$ cat config.mk
export PLATFORM = asap7
export DESIGN_NAME = input_conditioner
export DESIGN_NICKNAME = d
export VERILOG_FILES = /design/src/rtl/input_conditioner.sv
export SDC_FILE = /design/constraint.sdc
export NUM_CORES = 1
export LEC_CHECK = 0
export BUFFER_PORTS_ARGS = -buffer_cell BUFx2_ASAP7_75t_R
export CORE_AREA = 1 1 5.1 5.3
export CORNER = WC
export DETAILED_ROUTE_END_ITERATION = 10
export DIE_AREA = 0 0 6.1 6.3
export GPL_ROUTABILITY_DRIVEN = 0
export MAX_ROUTING_LAYER = M5
export PLACE_DENSITY_LB_ADDON = 0.25
export SKIP_CTS_REPAIR_TIMING = 1
export SLEW_MARGIN = 30
export SYNTH_ARGS = -nofsm -noshare
export SYNTH_HDL_FRONTEND = slang
export SYNTH_SLANG_ARGS = --single-unit
$ cat constraint.sdc
# times in ps, capacitances in fF
create_clock -name clk -period 670 [get_ports clk]
set_input_delay 134 -clock clk [delete_from_list [all_inputs] [get_ports clk]]
set_output_delay 134 -clock clk [all_outputs]
set_load 1 [all_outputs]
$ cat src/rtl/input_conditioner.sv
// Push-button input conditioner: clock-enable divider, two-flop synchronizer,
// tick-sampled debounce FSM and registered level/edge outputs for a downstream
// state machine that advances on clk_en.
module input_conditioner #(
    parameter int unsigned DIV      = 4,
    parameter int unsigned DB_TICKS = 3
) (
    input  logic clk,
    input  logic reset,
    input  logic btn,
    output logic clk_en,
    output logic x,
    output logic x_rise,
    output logic x_fall
);

    localparam int unsigned DivW = (DIV > 1) ? $clog2(DIV) : 1;
    localparam int unsigned CntW = $clog2(DB_TICKS + 1);

    localparam logic [DivW-1:0] DivMax = DivW'(DIV - 1);
    localparam logic [CntW-1:0] CntMax = CntW'(DB_TICKS);
    localparam logic [CntW-1:0] CntOne = CntW'(1);

    typedef enum logic [1:0] {
        StStableLo,
        StPendHi,
        StStableHi,
        StPendLo
    } state_e;

    logic [DivW-1:0] div_q, div_d;
    logic            clk_en_q, clk_en_d;
    logic [1:0]      sync_q, sync_d;
    logic            btn_s;
    state_e          state_q, state_d;
    logic [CntW-1:0] cnt_q, cnt_d;
    logic [CntW-1:0] cnt_inc;
    logic            x_q, x_d;
    logic            x_rise_q, x_rise_d;
    logic            x_fall_q, x_fall_d;

    // Divider wraps at DIV-1; the strobe is registered so it stays low in reset
    // and first rises in the DIV-th cycle after release.
    always_comb begin
        div_d    = (div_q == DivMax) ? '0 : div_q + 1'b1;
        clk_en_d = (div_q == DivMax);
    end

    // Two-flop synchronizer; btn_s is the only view of btn the FSM gets.
    always_comb begin
        sync_d = {sync_q[0], btn};
    end

    assign btn_s = sync_q[1];

    // Tick counter never wraps past DB_TICKS.
    assign cnt_inc = (cnt_q == CntMax) ? cnt_q : cnt_q + 1'b1;

    // Debounce next-state: moves only on clk_en ticks.
    always_comb begin
        state_d = state_q;
        cnt_d   = cnt_q;
        if (clk_en_q) begin
            unique case (state_q)
                StStableLo: begin
                    if (btn_s) begin
                        if (DB_TICKS == 1) begin
                            state_d = StStableHi;
                        end else begin
                            state_d = StPendHi;
                            cnt_d   = CntOne;
                        end
                    end
                end
                StPendHi: begin
                    if (!btn_s) begin
                        state_d = StStableLo;
                        cnt_d   = '0;
                    end else if (cnt_inc == CntMax) begin
                        state_d = StStableHi;
                        cnt_d   = '0;
                    end else begin
                        cnt_d = cnt_inc;
                    end
                end
                StStableHi: begin
                    if (!btn_s) begin
                        if (DB_TICKS == 1) begin
                            state_d = StStableLo;
                        end else begin
                            state_d = StPendLo;
                            cnt_d   = CntOne;
                        end
                    end
                end
                StPendLo: begin
                    if (btn_s) begin
                        state_d = StStableHi;
                        cnt_d   = '0;
                    end else if (cnt_inc == CntMax) begin
                        state_d = StStableLo;
                        cnt_d   = '0;
                    end else begin
                        cnt_d = cnt_inc;
                    end
                end
                default: begin
                    state_d = StStableLo;
                    cnt_d   = '0;
                end
            endcase
        end
    end

    // Output decode: x is high while the accepted level is high, edges compare
    // against the registered x so each pulse lines up with the x transition.
    always_comb begin
        x_d      = (state_q == StStableHi) || (state_q == StPendLo);
        x_rise_d = x_d & ~x_q;
        x_fall_d = ~x_d & x_q;
    end

    // Divider and synchronizer state.
    always_ff @(posedge clk or negedge reset) begin
        if (!reset) begin
            div_q    <= '0;
            clk_en_q <= 1'b0;
            sync_q   <= '0;
        end else begin
            div_q    <= div_d;
            clk_en_q <= clk_en_d;
            sync_q   <= sync_d;
        end
    end

    // Debounce FSM state and tick counter.
    always_ff @(posedge clk or negedge reset) begin
        if (!reset) begin
            state_q <= StStableLo;
            cnt_q   <= '0;
        end else begin
            state_q <= state_d;
            cnt_q   <= cnt_d;
        end
    end

    // Registered outputs; reset clears them at once so no pulse escapes.
    always_ff @(posedge clk or negedge reset) begin
        if (!reset) begin
            x_q      <= 1'b0;
            x_rise_q <= 1'b0;
            x_fall_q <= 1'b0;
        end else begin
            x_q      <= x_d;
            x_rise_q <= x_rise_d;
            x_fall_q <= x_fall_d;
        end
    end

    assign clk_en = clk_en_q;
    assign x      = x_q;
    assign x_rise = x_rise_q;
    assign x_fall = x_fall_q;

endmodule

* Yosys cells after proc, flatten, opt, wreduce, memory -nomap -nowiden
Index checks and enable logic that the tools add are counted.
Word-level totals: register bits after elaboration 12, bits of input ports 3, output and inout port bits 4, word-level logic and storage cells 42
Operators by class: add/subtract/negate cells 2, eq/ne operators 10, mux-type cells 14, bitwise operators 4, reduce and logical (&&, ||, !) cells 4
Operators with widths (count):
- $mux 2 | 12
- $pmux 2 s4 | 2
- $eq 2x2->1 const B | 5
- $ne 3x3->1 const B | 2
- $reduce_and 5->1 | 1
- $add 2x1->2 const B | 2
- $ne 2x2->1 const B | 2
- $reduce_and 3->1 | 1
- $and 1x1->1 | 2
- $eq 2x1->1 const B | 1
- $logic_not 2->1 | 1
- $not 1->1 | 2
- $logic_or 1x1->1 | 1

* Depth between registers and ports, before layout
Gate-level depths: netlist of the first run.
depth after elaboration 6, depth in mapped cells 4, mapped depth without buffers 3

* Worst setup path before layout of the first run
No wires, ideal clock.
path type register to register, start register state_q[1], end register cnt_q[1], library setup time 39.9 ps, data arrival time 251.2 ps, required time 630.1 ps, slack 378.9 ps, stages on the path, launching flop included 4, buffers on the path 0, clock period less this slack 291.1 ps, path through DFFASRHQNx1 XNOR2x1 OR5x1 OAI21x1
On the way: longest elaborated chain between the ends 3, elaborated cells between the ends (all ways) 8, classes of those cells 5 x eq/ne; 1 x mux; 2 x reduce/logical
Ends and longest elaborated chain:
- start: declaration | RTL line 35 | state_e state_q, state_d;
- start signal: assignment | RTL line 139 | state_q <= StStableLo;
- start signal: assignment | RTL line 142 | state_q <= state_d;
- $eq 2x2->1 / $logic_not 2->1 (equally long branches) | RTL line 64 | unique case (state_q)
- $ne 2x2->1 (no source line)
- $reduce_and 3->1 (no source line)
- end signal: assignment | RTL line 143 | cnt_q <= cnt_d;
- end: declaration | RTL line 36 | logic [CntW-1:0] cnt_q, cnt_d;
Parallel ways exist; a longest one is shown, timed or not. A chain may end at the register's enable or synchronous reset.

* Final worst setup path of the first run
start register clk_en_q (netlist: clk_en), end output clk_en
RTL lines:
- start: declaration | RTL line 32 | logic clk_en_q, clk_en_d;
- start signal: assignment | RTL line 131 | clk_en_q <= clk_en_d;
- end: declaration | RTL line 11 | output logic clk_en,
No word-level cell between the ends.

==> results.json, run 1 <==
{
  "min_from": "sync_q[0]$_DFF_PN0_",
  "grt_usage_pct": 4.05,
  "hold_violations": 0,
  "r2r-end": "cnt_q[1]$_DFFE_PN0P_",
  "num_rows": 15,
  "final.setup_skew_ps": 3.58,
  "areaGrowthSynthToFinish_pct": 27.8,
  "worst-setup-path-type": "reg -> out",
  "netlist.area_leader.share_pct": 65.8,
  "final_max_slew_viol_count": 0,
  "worst_pin_slew_ps": 101,
  "synth_cell_types": 15,
  "hold_depth": 1,
  "die_x_microns": 6.10,
  "path_cells": "INVx1, BUFx2",
  "rsz0062_at_grt": "no",
  "hold_path.class": "reg -> reg",
  "yosys-top-cells-area": "DFFASRHQNx1 66%, INVx1 5.1%, NOR2x1 3.8%",
  "cp_max_fo": 7,
  "ys_warn_count": 1,
  "hpwl_microns": 64.5,
  "cts_root_buf": "BUFx2",
  "r2r_cells": 3,
  "p_leak_nw": 67.7,
  "max_cap_violations": 0,
  "holdPathEnd": "sync_q[1]$_DFF_PN0_",
  "htreeDepth": 1,
  "n_fill_cell": 101,
  "final_cells": 88,
  "outcome": "complete, no violations",
  "vias": 362,
  "slew_headroom_pct": 68.5,
  "synth-simple-area-share_pct": 11.8,
  "wire_per_inst_microns": 0.943,
  "period_needed_ps": 393,
  "io_pins": 7,
  "viasPerCell": 4.11,
  "ys_ff_latch": 12,
  "coreArea_sq_um": 16.4,
  "die_height_microns": 6.30,
  "grt_pass1_wl_microns": 147,
  "tns_ps": 0,
  "synthXorXnorAreaFrac_pct": 4.85,
  "placedCellCount": 85,
  "cp-start-kind": "flip-flop",
  "period_share_pct": 58.7,
  "setup.worst_path.start": "clk_en$_DFF_PN0_",
  "synth_adder_area_share_pct": 0,
  "drtIter0Drc": 4,
  "synth_comb_area_leader": "simple AND/OR/NAND/NOR gates",
  "start_util_pct": 42.1,
  "critPathArrivalTime_ps": 259,
  "drive_gt1_share_pct": 24.1,
  "clk_latency_ps": 57,
  "max-vdd-ir-drop_v": 0.00119,
  "path_clk_slew_ps": 30,
  "overflow": 0,
  "ff2ff_setup_slack_ps": 372,
  "power_mw": 0.0481,
  "cpPeakStageDelay_ps": 128,
  "ctsLongestPathBuffers": 2,
  "cts.sinks": 12,
  "syn_area_sq_um": 6.91,
  "io_buffers": 6,
  "antenna_cells": 0,
  "ant_nets": 0,
  "syn_inst": 39,
  "grt_max_degree": 13,
  "cp.required_ps": 536,
  "die-area_sq_um": 38.4,
  "cts_tree": "done",
  "numCtsBuffers": 3,
  "synth_compound_area_share_pct": 10.5,
  "finalSetupViolCount": 0,
  "drt-pass1-iter-count": 2,
  "clock.fmax_ghz": 2.54,
  "end_kind": "primary output",
  "yosysTopAreaCell": "DFFASRHQNx1",
  "slowest_stage": "DFFASRHQNx1",
  "whs_ps": 67.9,
  "ys_seq_area_share_pct": 65.8,
  "r2r_start": "state_q[1]$_DFFE_PN0P_",
  "power.density_nw_per_um2": 5450,
  "synth_area_per_cell_sq_um": 0.177,
  "drcViolationCount": 0,
  "drt_wl_total_microns": 83,
  "grt_pass1_vias": 358,
  "final_nets": 63
}
area by class of cell:
| cell class | count | area [sq um] | area share [%] |
|---|---|---|---|
| flip-flops and latches | 12 | 4.55 | 51.5 |
| multi-input cells | 17 | 1.88 | 21.3 |
| well taps | 30 | 0.875 | 9.90 |
| tie cells | 12 | 0.525 | 5.94 |
| repair buffers | 6 | 0.437 | 4.95 |
| inverters | 8 | 0.350 | 3.96 |
| clock buffers | 3 | 0.219 | 2.48 |
metal layers:
metal  GRT usage [%]  part of all wire (%)  wire, microns  vias to the layer above
M7                 -                     0              0                        -
M6                 -                     0              0                        0
M5              1.63                   2.4              2                        0
M4              2.18                   8.4              7                        5
M3              5.37                    51             42                       13
M2              6.41                    36             30                      200
M1                 -                     -              -                      144
report_power, final:
part	internal [mW]	leakage (nW)	switching, mW
Sequential	0.0219	28.0	0.00536
Clock	0.00359	2.83	0.00469
Combinational	0.00687	36.9	0.00561
critical path: cells and delay by family, from the launching register on:
kind	cells	cell delay, ps
buffers and inverters	2	74
DFF	1	128
stage by stage:
stage | cell area (sq um) | util (%) | worst slack (ps)
2_1_floorplan | 7.39 | - | 379
3_3_place_gp | 8.62 | 52.5 | 347
3_5_place_dp | 8.62 | 52.5 | 345
4_1_cts | 8.84 | 53.9 | 275
5_1_grt | 8.84 | 53.9 | 266
6_report | 8.84 | 53.9 | 277
synth_stat cells:
| library cell | count |
|---|---|
| DFFASRHQNx1 | 12 |
| BUFx3 | 1 |
| XOR2x2 | 1 |
| OR3x1 | 2 |
| NAND2x1 | 1 |
| AND2x2 | 2 |
| OR5x1 | 1 |
| XNOR2x1 | 1 |
| OAI21x1 | 2 |
| TIEHIx1 | 1 |
| OA21x2 | 2 |
| AOI21x1 | 1 |
| AOI211x1 | 1 |
| INVx1 | 8 |
| NOR2x1 | 3 |
cells by family after synthesis:
kind of cell | count (synthesis)
DFF | 12
and+or+nand+nor | 9
buffers and inverters | 9
AOI/OAI and AO/OA | 6
xor gates and xnor gates | 2
other | 1
registers in the layout (all words and copies together) (netlist names):
register,cells
x_fall,1
div_q,2
x,1
cnt_q,2
x_rise,1
state_q,2
clk_en,1
sync_q,2
placed cells by master (no fill, tap or decap), drive strengths merged, types with 2 or more instances in the layout:
cell type,n
DFFASRHQN,12
TIEHI,12
BUF,9
INV,8
NOR2,3
AND2,2
OR3,2
OA21,2
OAI21,2
worst max-delay path by stage:
stage,end,slack (ps)
final,clk_en,277
after global routing,clk_en,266
after CTS,clk_en,275
after detailed placement,clk_en,345
after global placement,clk_en,347
after floorplan,cnt_q[1]$_DFFE_PN0P_,379
Power figures use the tool's default switching activity.
==> run 2: changes to the inputs <==
clock period = 360 ps   (was 670 ps; I/O delays follow)
==> run 2 against run 1 <==
Effect of this change:
- worst setup slack got worse by 250 ps
- critical endpoint unchanged
- highest routed layer unchanged
- worst hold slack got worse by 60 ps
- final area increased by 2.0%
- core utilization rose by 1.1 points
- routed wire length shrank 1.2%
- non-clock buffer count did not move
- flip-flop and latch count stayed put
- clock power rose to 2.9 times the previous value
- cell count increased by 1.1%
==> results.json, run 2 (synthesis results as in run 1) <==
{
  "outcome": "complete, no violations",
  "path_clk_slew_ps": 35,
  "final_nets": 63,
  "worst_pin_slew_ps": 99.7,
  "drcViolationCount": 0,
  "cts_tree": "done",
  "max-vdd-ir-drop_v": 0.00261,
  "drt_wl_total_microns": 82,
  "cts_root_buf": "BUFx2",
  "die-area_sq_um": 38.4,
  "grt_max_degree": 13,
  "swShare_pct": 30.7,
  "wire_per_inst_microns": 0.921,
  "clk_latency_ps": 60,
  "coreArea_sq_um": 16.4,
  "io_buffers": 6,
  "power_mw": 0.0975,
  "power.density_nw_per_um2": 10800,
  "final_cell_mix": "12 x DFFASRHQNx1, 12 x TIEHIx1, 9 x BUFx2, 8 x INVx1, 3 x NOR2x1",
  "tns_ps": 0,
  "num_rows": 15,
  "drtIter0Drc": 7,
  "hold_path.class": "in -> reg",
  "critPathArrivalTime_ps": 263,
  "p_seq_share_pct": 51.9,
  "end_kind": "primary output",
  "p_sw_mw": 0.0300,
  "final.setup_skew_ps": 4.68,
  "n_fill_cell": 82,
  "period_share_pct": 92.9,
  "start_util_pct": 42.1,
  "htreeDepth": 1,
  "cts.sinks": 12,
  "numCtsBuffers": 3,
  "overflow": 0,
  "final_max_slew_viol_count": 0,
  "rsz0062_at_grt": "no",
  "grt_pass1_wl_microns": 143,
  "antenna_cells": 0,
  "finalSetupViolCount": 0,
  "viasPerCell": 4.07,
  "p_int_mw": 0.0675,
  "drt-pass1-iter-count": 2,
  "ctsLongestPathBuffers": 2,
  "ant_nets": 0,
  "hpwl_microns": 64.7,
  "io_pins": 7,
  "cp-start-kind": "flip-flop",
  "die_height_microns": 6.30,
  "max_cap_violations": 0,
  "combPwrFrac_pct": 23.6,
  "p_clk_share_pct": 24.5,
  "clock.fmax_ghz": 2.99,
  "grt_usage_pct": 3.98,
  "grt_pass1_vias": 364,
  "worst-setup-path-type": "reg -> out",
  "vias": 362,
  "period_needed_ps": 335,
  "drive_gt1_share_pct": 25.4,
  "die_x_microns": 6.10,
  "p_leak_nw": 71.0,
  "cp.required_ps": 288,
  "slew_headroom_pct": 68.8,
  "hold_violations": 0,
  "areaGrowthSynthToFinish_pct": 30.4,
  "cp_max_fo": 7
}
-- run 2: layout make-up --
type	instances	area, sq um	area share (%)
Tie cell	12	0.525	5.83
Timing Repair Buffer	6	0.437	4.85
Tap cell	30	0.875	9.71
Inverter	8	0.350	3.88
Sequential cell	12	4.55	50.5
Multi-Input combinational cell	17	1.88	20.9
Clock buffer	4	0.394	4.37
-- run 2: final timing paths --
kind	from	endpoint	slack, ps	cells after the start
setup / recovery	clk_en$_DFF_PN0_	clk_en	25	2
hold / removal	btn	sync_q[0]$_DFF_PN0_	8	1
setup reg to reg	state_q[1]$_DFFE_PN0P_	cnt_q[1]$_DFFE_PN0P_	61	3
hold reg to reg	sync_q[0]$_DFF_PN0_	sync_q[1]$_DFF_PN0_	66	1
max in group asynchronous	reset	cnt_q[0]$_DFFE_PN0P_	324	1
min in group asynchronous	reset	x_rise$_DFF_PN0_	10	1
-- run 2: metal layers --
metal / up-vias / GRT usage, % / wire length (microns)
M7: - / - / 0
M6: 0 / - / 0
M5: 0 / 1.52 / 3
M4: 3 / 2.06 / 7
M3: 12 / 5.78 / 41
M2: 202 / 5.78 / 30
M1: 145 / - / -
-- run 2: worst max-delay path, cell delays in order, from the launching register on --
cell and delay (ps):
DFFASRHQNx1 130, INVx1 37, BUFx2 37
-- run 2: power by group through the flow --
stage / logic (mW) / registers [mW] / clock network (mW)
final: 0.0230 / 0.0506 / 0.0239
after CTS: 0.0233 / 0.0508 / 0.0242
after detailed placement: 0.0232 / 0.0515 / 0
after floorplan: 0.0212 / 0.0480 / 0
after global placement: 0.0230 / 0.0515 / 0
after global routing: 0.0246 / 0.0513 / 0.0253
-- run 2: through the flow --
stage          cell area (sq um)  util, %  cells  worst slack, ps  hold slack (ps)
3_5_place_dp                8.62     52.5     85             62.8             69.1
5_1_grt                     9.01     54.9     89             15.4             4.42
6_report                    9.01     54.9     89             25.4             8.03
3_3_place_gp                8.62     52.5     85             64.6             69.3
2_1_floorplan               7.39        -     50             68.9             43.8
4_1_cts                     9.01     54.9     89             23.3             7.63
==> run 3: changes to the inputs <==
CORE_AREA = 2 2 6.1 6.3   (was 1 1 5.1 5.3)
DIE_AREA = 0 0 8.1 8.3   (was 0 0 6.1 6.3)
REMOVE_ABC_BUFFERS = 1   (was default)
==> run 3 against run 2 <==
Effect of this change:
- via count increased by 2.8%
- non-clock buffer count stayed put
- clock-buffer cell count down 1
- cell count down 1.1%
- largest cell class unchanged
- largest power group unchanged
==> results.json, run 3 (synthesis results as in run 1) <==
{
  "viasPerCell": 4.23,
  "antenna_cells": 0,
  "combPwrFrac_pct": 26.0,
  "p_sw_mw": 0.0288,
  "drive_gt1_share_pct": 24.1,
  "period_needed_ps": 331,
  "grt_usage_pct": 2.48,
  "hold_violations": 0,
  "power.density_nw_per_um2": 10100,
  "p_leak_nw": 67.7,
  "ff_latch_area_sq_um": 4.55,
  "wire_per_inst_microns": 1.00,
  "power_mw": 0.0891,
  "rsz0062_at_grt": "no",
  "path_clk_slew_ps": 29,
  "start_util_pct": 42.7,
  "outcome": "complete, no violations",
  "cp_max_fo": 7,
  "final_cells": 88,
  "coreArea_sq_um": 16.2,
  "ant_nets": 0,
  "max-vdd-ir-drop_v": 0.00232,
  "tns_ps": 0,
  "grt_pass1_wl_microns": 152,
  "cp.required_ps": 288,
  "hpwl_microns": 71.6,
  "vias": 372,
  "final_cell_mix": "12 x DFFASRHQNx1, 12 x TIEHIx1, 9 x BUFx2, 8 x INVx1, 3 x NOR2x1",
  "end_kind": "primary output",
  "hold_path.class": "in -> reg",
  "num_rows": 15,
  "worst_pin_slew_ps": 99.5,
  "p_seq_share_pct": 56.7,
  "final_max_slew_viol_count": 0,
  "cts.sinks": 12,
  "placed_cell_area_sq_um": 8.62,
  "p_int_mw": 0.0603,
  "htreeDepth": 1,
  "drtIter0Drc": 26,
  "n_fill_cell": 87,
  "clock.fmax_ghz": 3.02,
  "clk_latency_ps": 58,
  "critPathArrivalTime_ps": 259,
  "io_pins": 7,
  "die-area_sq_um": 67.2,
  "drt_wl_total_microns": 88,
  "cp-start-kind": "flip-flop",
  "worst-setup-path-type": "reg -> out",
  "grt_max_degree": 13,
  "final.setup_skew_ps": 4.01,
  "post-route-util_pct": 54.6,
  "multi_input_area_sq_um": 1.88,
  "io_buffers": 6,
  "die_x_microns": 8.10,
  "die_height_microns": 8.30,
  "final_nets": 63,
  "finalSetupViolCount": 0,
  "ctsLongestPathBuffers": 2,
  "swShare_pct": 32.3,
  "numCtsBuffers": 3,
  "grt_pass1_vias": 365,
  "period_share_pct": 91.9,
  "overflow": 0,
  "cts_tree": "done",
  "drcViolationCount": 0,
  "drt-pass1-iter-count": 2,
  "p_clk_share_pct": 17.3,
  "cts_root_buf": "BUFx2",
  "stdcell_area_sq_um": 8.84,
  "slew_headroom_pct": 68.9,
  "max_cap_violations": 0,
  "placedCellCount": 85,
  "areaGrowthSynthToFinish_pct": 27.8
}
## run 3: changes by cell type in the layout (fill, tap and decap cells not counted), sizes merged
cell,previous run,this run
BUF,10,9
## run 3: worst paths after layout
check,from,endpoint,slack [ps],cells after the start
min in group asynchronous,reset,cnt_q[1]$_DFFE_PN0P_,13,1
max,clk_en$_DFF_PN0_,clk_en,29,2
max reg2reg,state_q[1]$_DFFE_PN0P_,cnt_q[1]$_DFFE_PN0P_,63,3
min,btn,sync_q[0]$_DFF_PN0_,12,1
min reg2reg,sync_q[0]$_DFF_PN0_,sync_q[1]$_DFF_PN0_,65,1
max in group asynchronous,reset,state_q[0]$_DFFE_PN0P_,321,1
## run 3: worst max-delay path, stage by stage (launching register included)
cell and delay, ps:
DFFASRHQNx1 127, INVx1 37, BUFx2 37
## run 3: metrics by stage
step / setup WS [ps] / hold slack, ps
floorplan: 68.9 / 43.8
global placement: 64.6 / 69.7
detailed placement: 61.1 / 70.0
CTS: 26.3 / 10.3
global route: 16.0 / 6.87
finish: 29.2 / 12.1
## run 3: final cells by class
cell class                 count  share of cell area [%]
timing repair buffer           6                    4.95
tap                           30                    9.90
sequential                    12                    51.5
multi-input combinational     17                    21.3
inverter                       8                    3.96
tie                           12                    5.94
clock buffer                   3                    2.48
## run 3: power groups by stage
stage               logic [mW]  clock network (mW)  registers [mW]
floorplan               0.0169                   0          0.0504
global placement        0.0233                   0          0.0514
detailed placement      0.0237                   0          0.0515
CTS                     0.0237              0.0160          0.0508
global route            0.0250              0.0170          0.0514
finish                  0.0232              0.0154          0.0505
## run 3: layer usage
layer	track usage [%]	up-vias	wire (microns)
M7	-	-	0
M6	-	0	0
M5	1.12	0	2
M4	1.26	6	6
M3	2.92	12	38
M2	4.21	210	40
M1	-	144	-
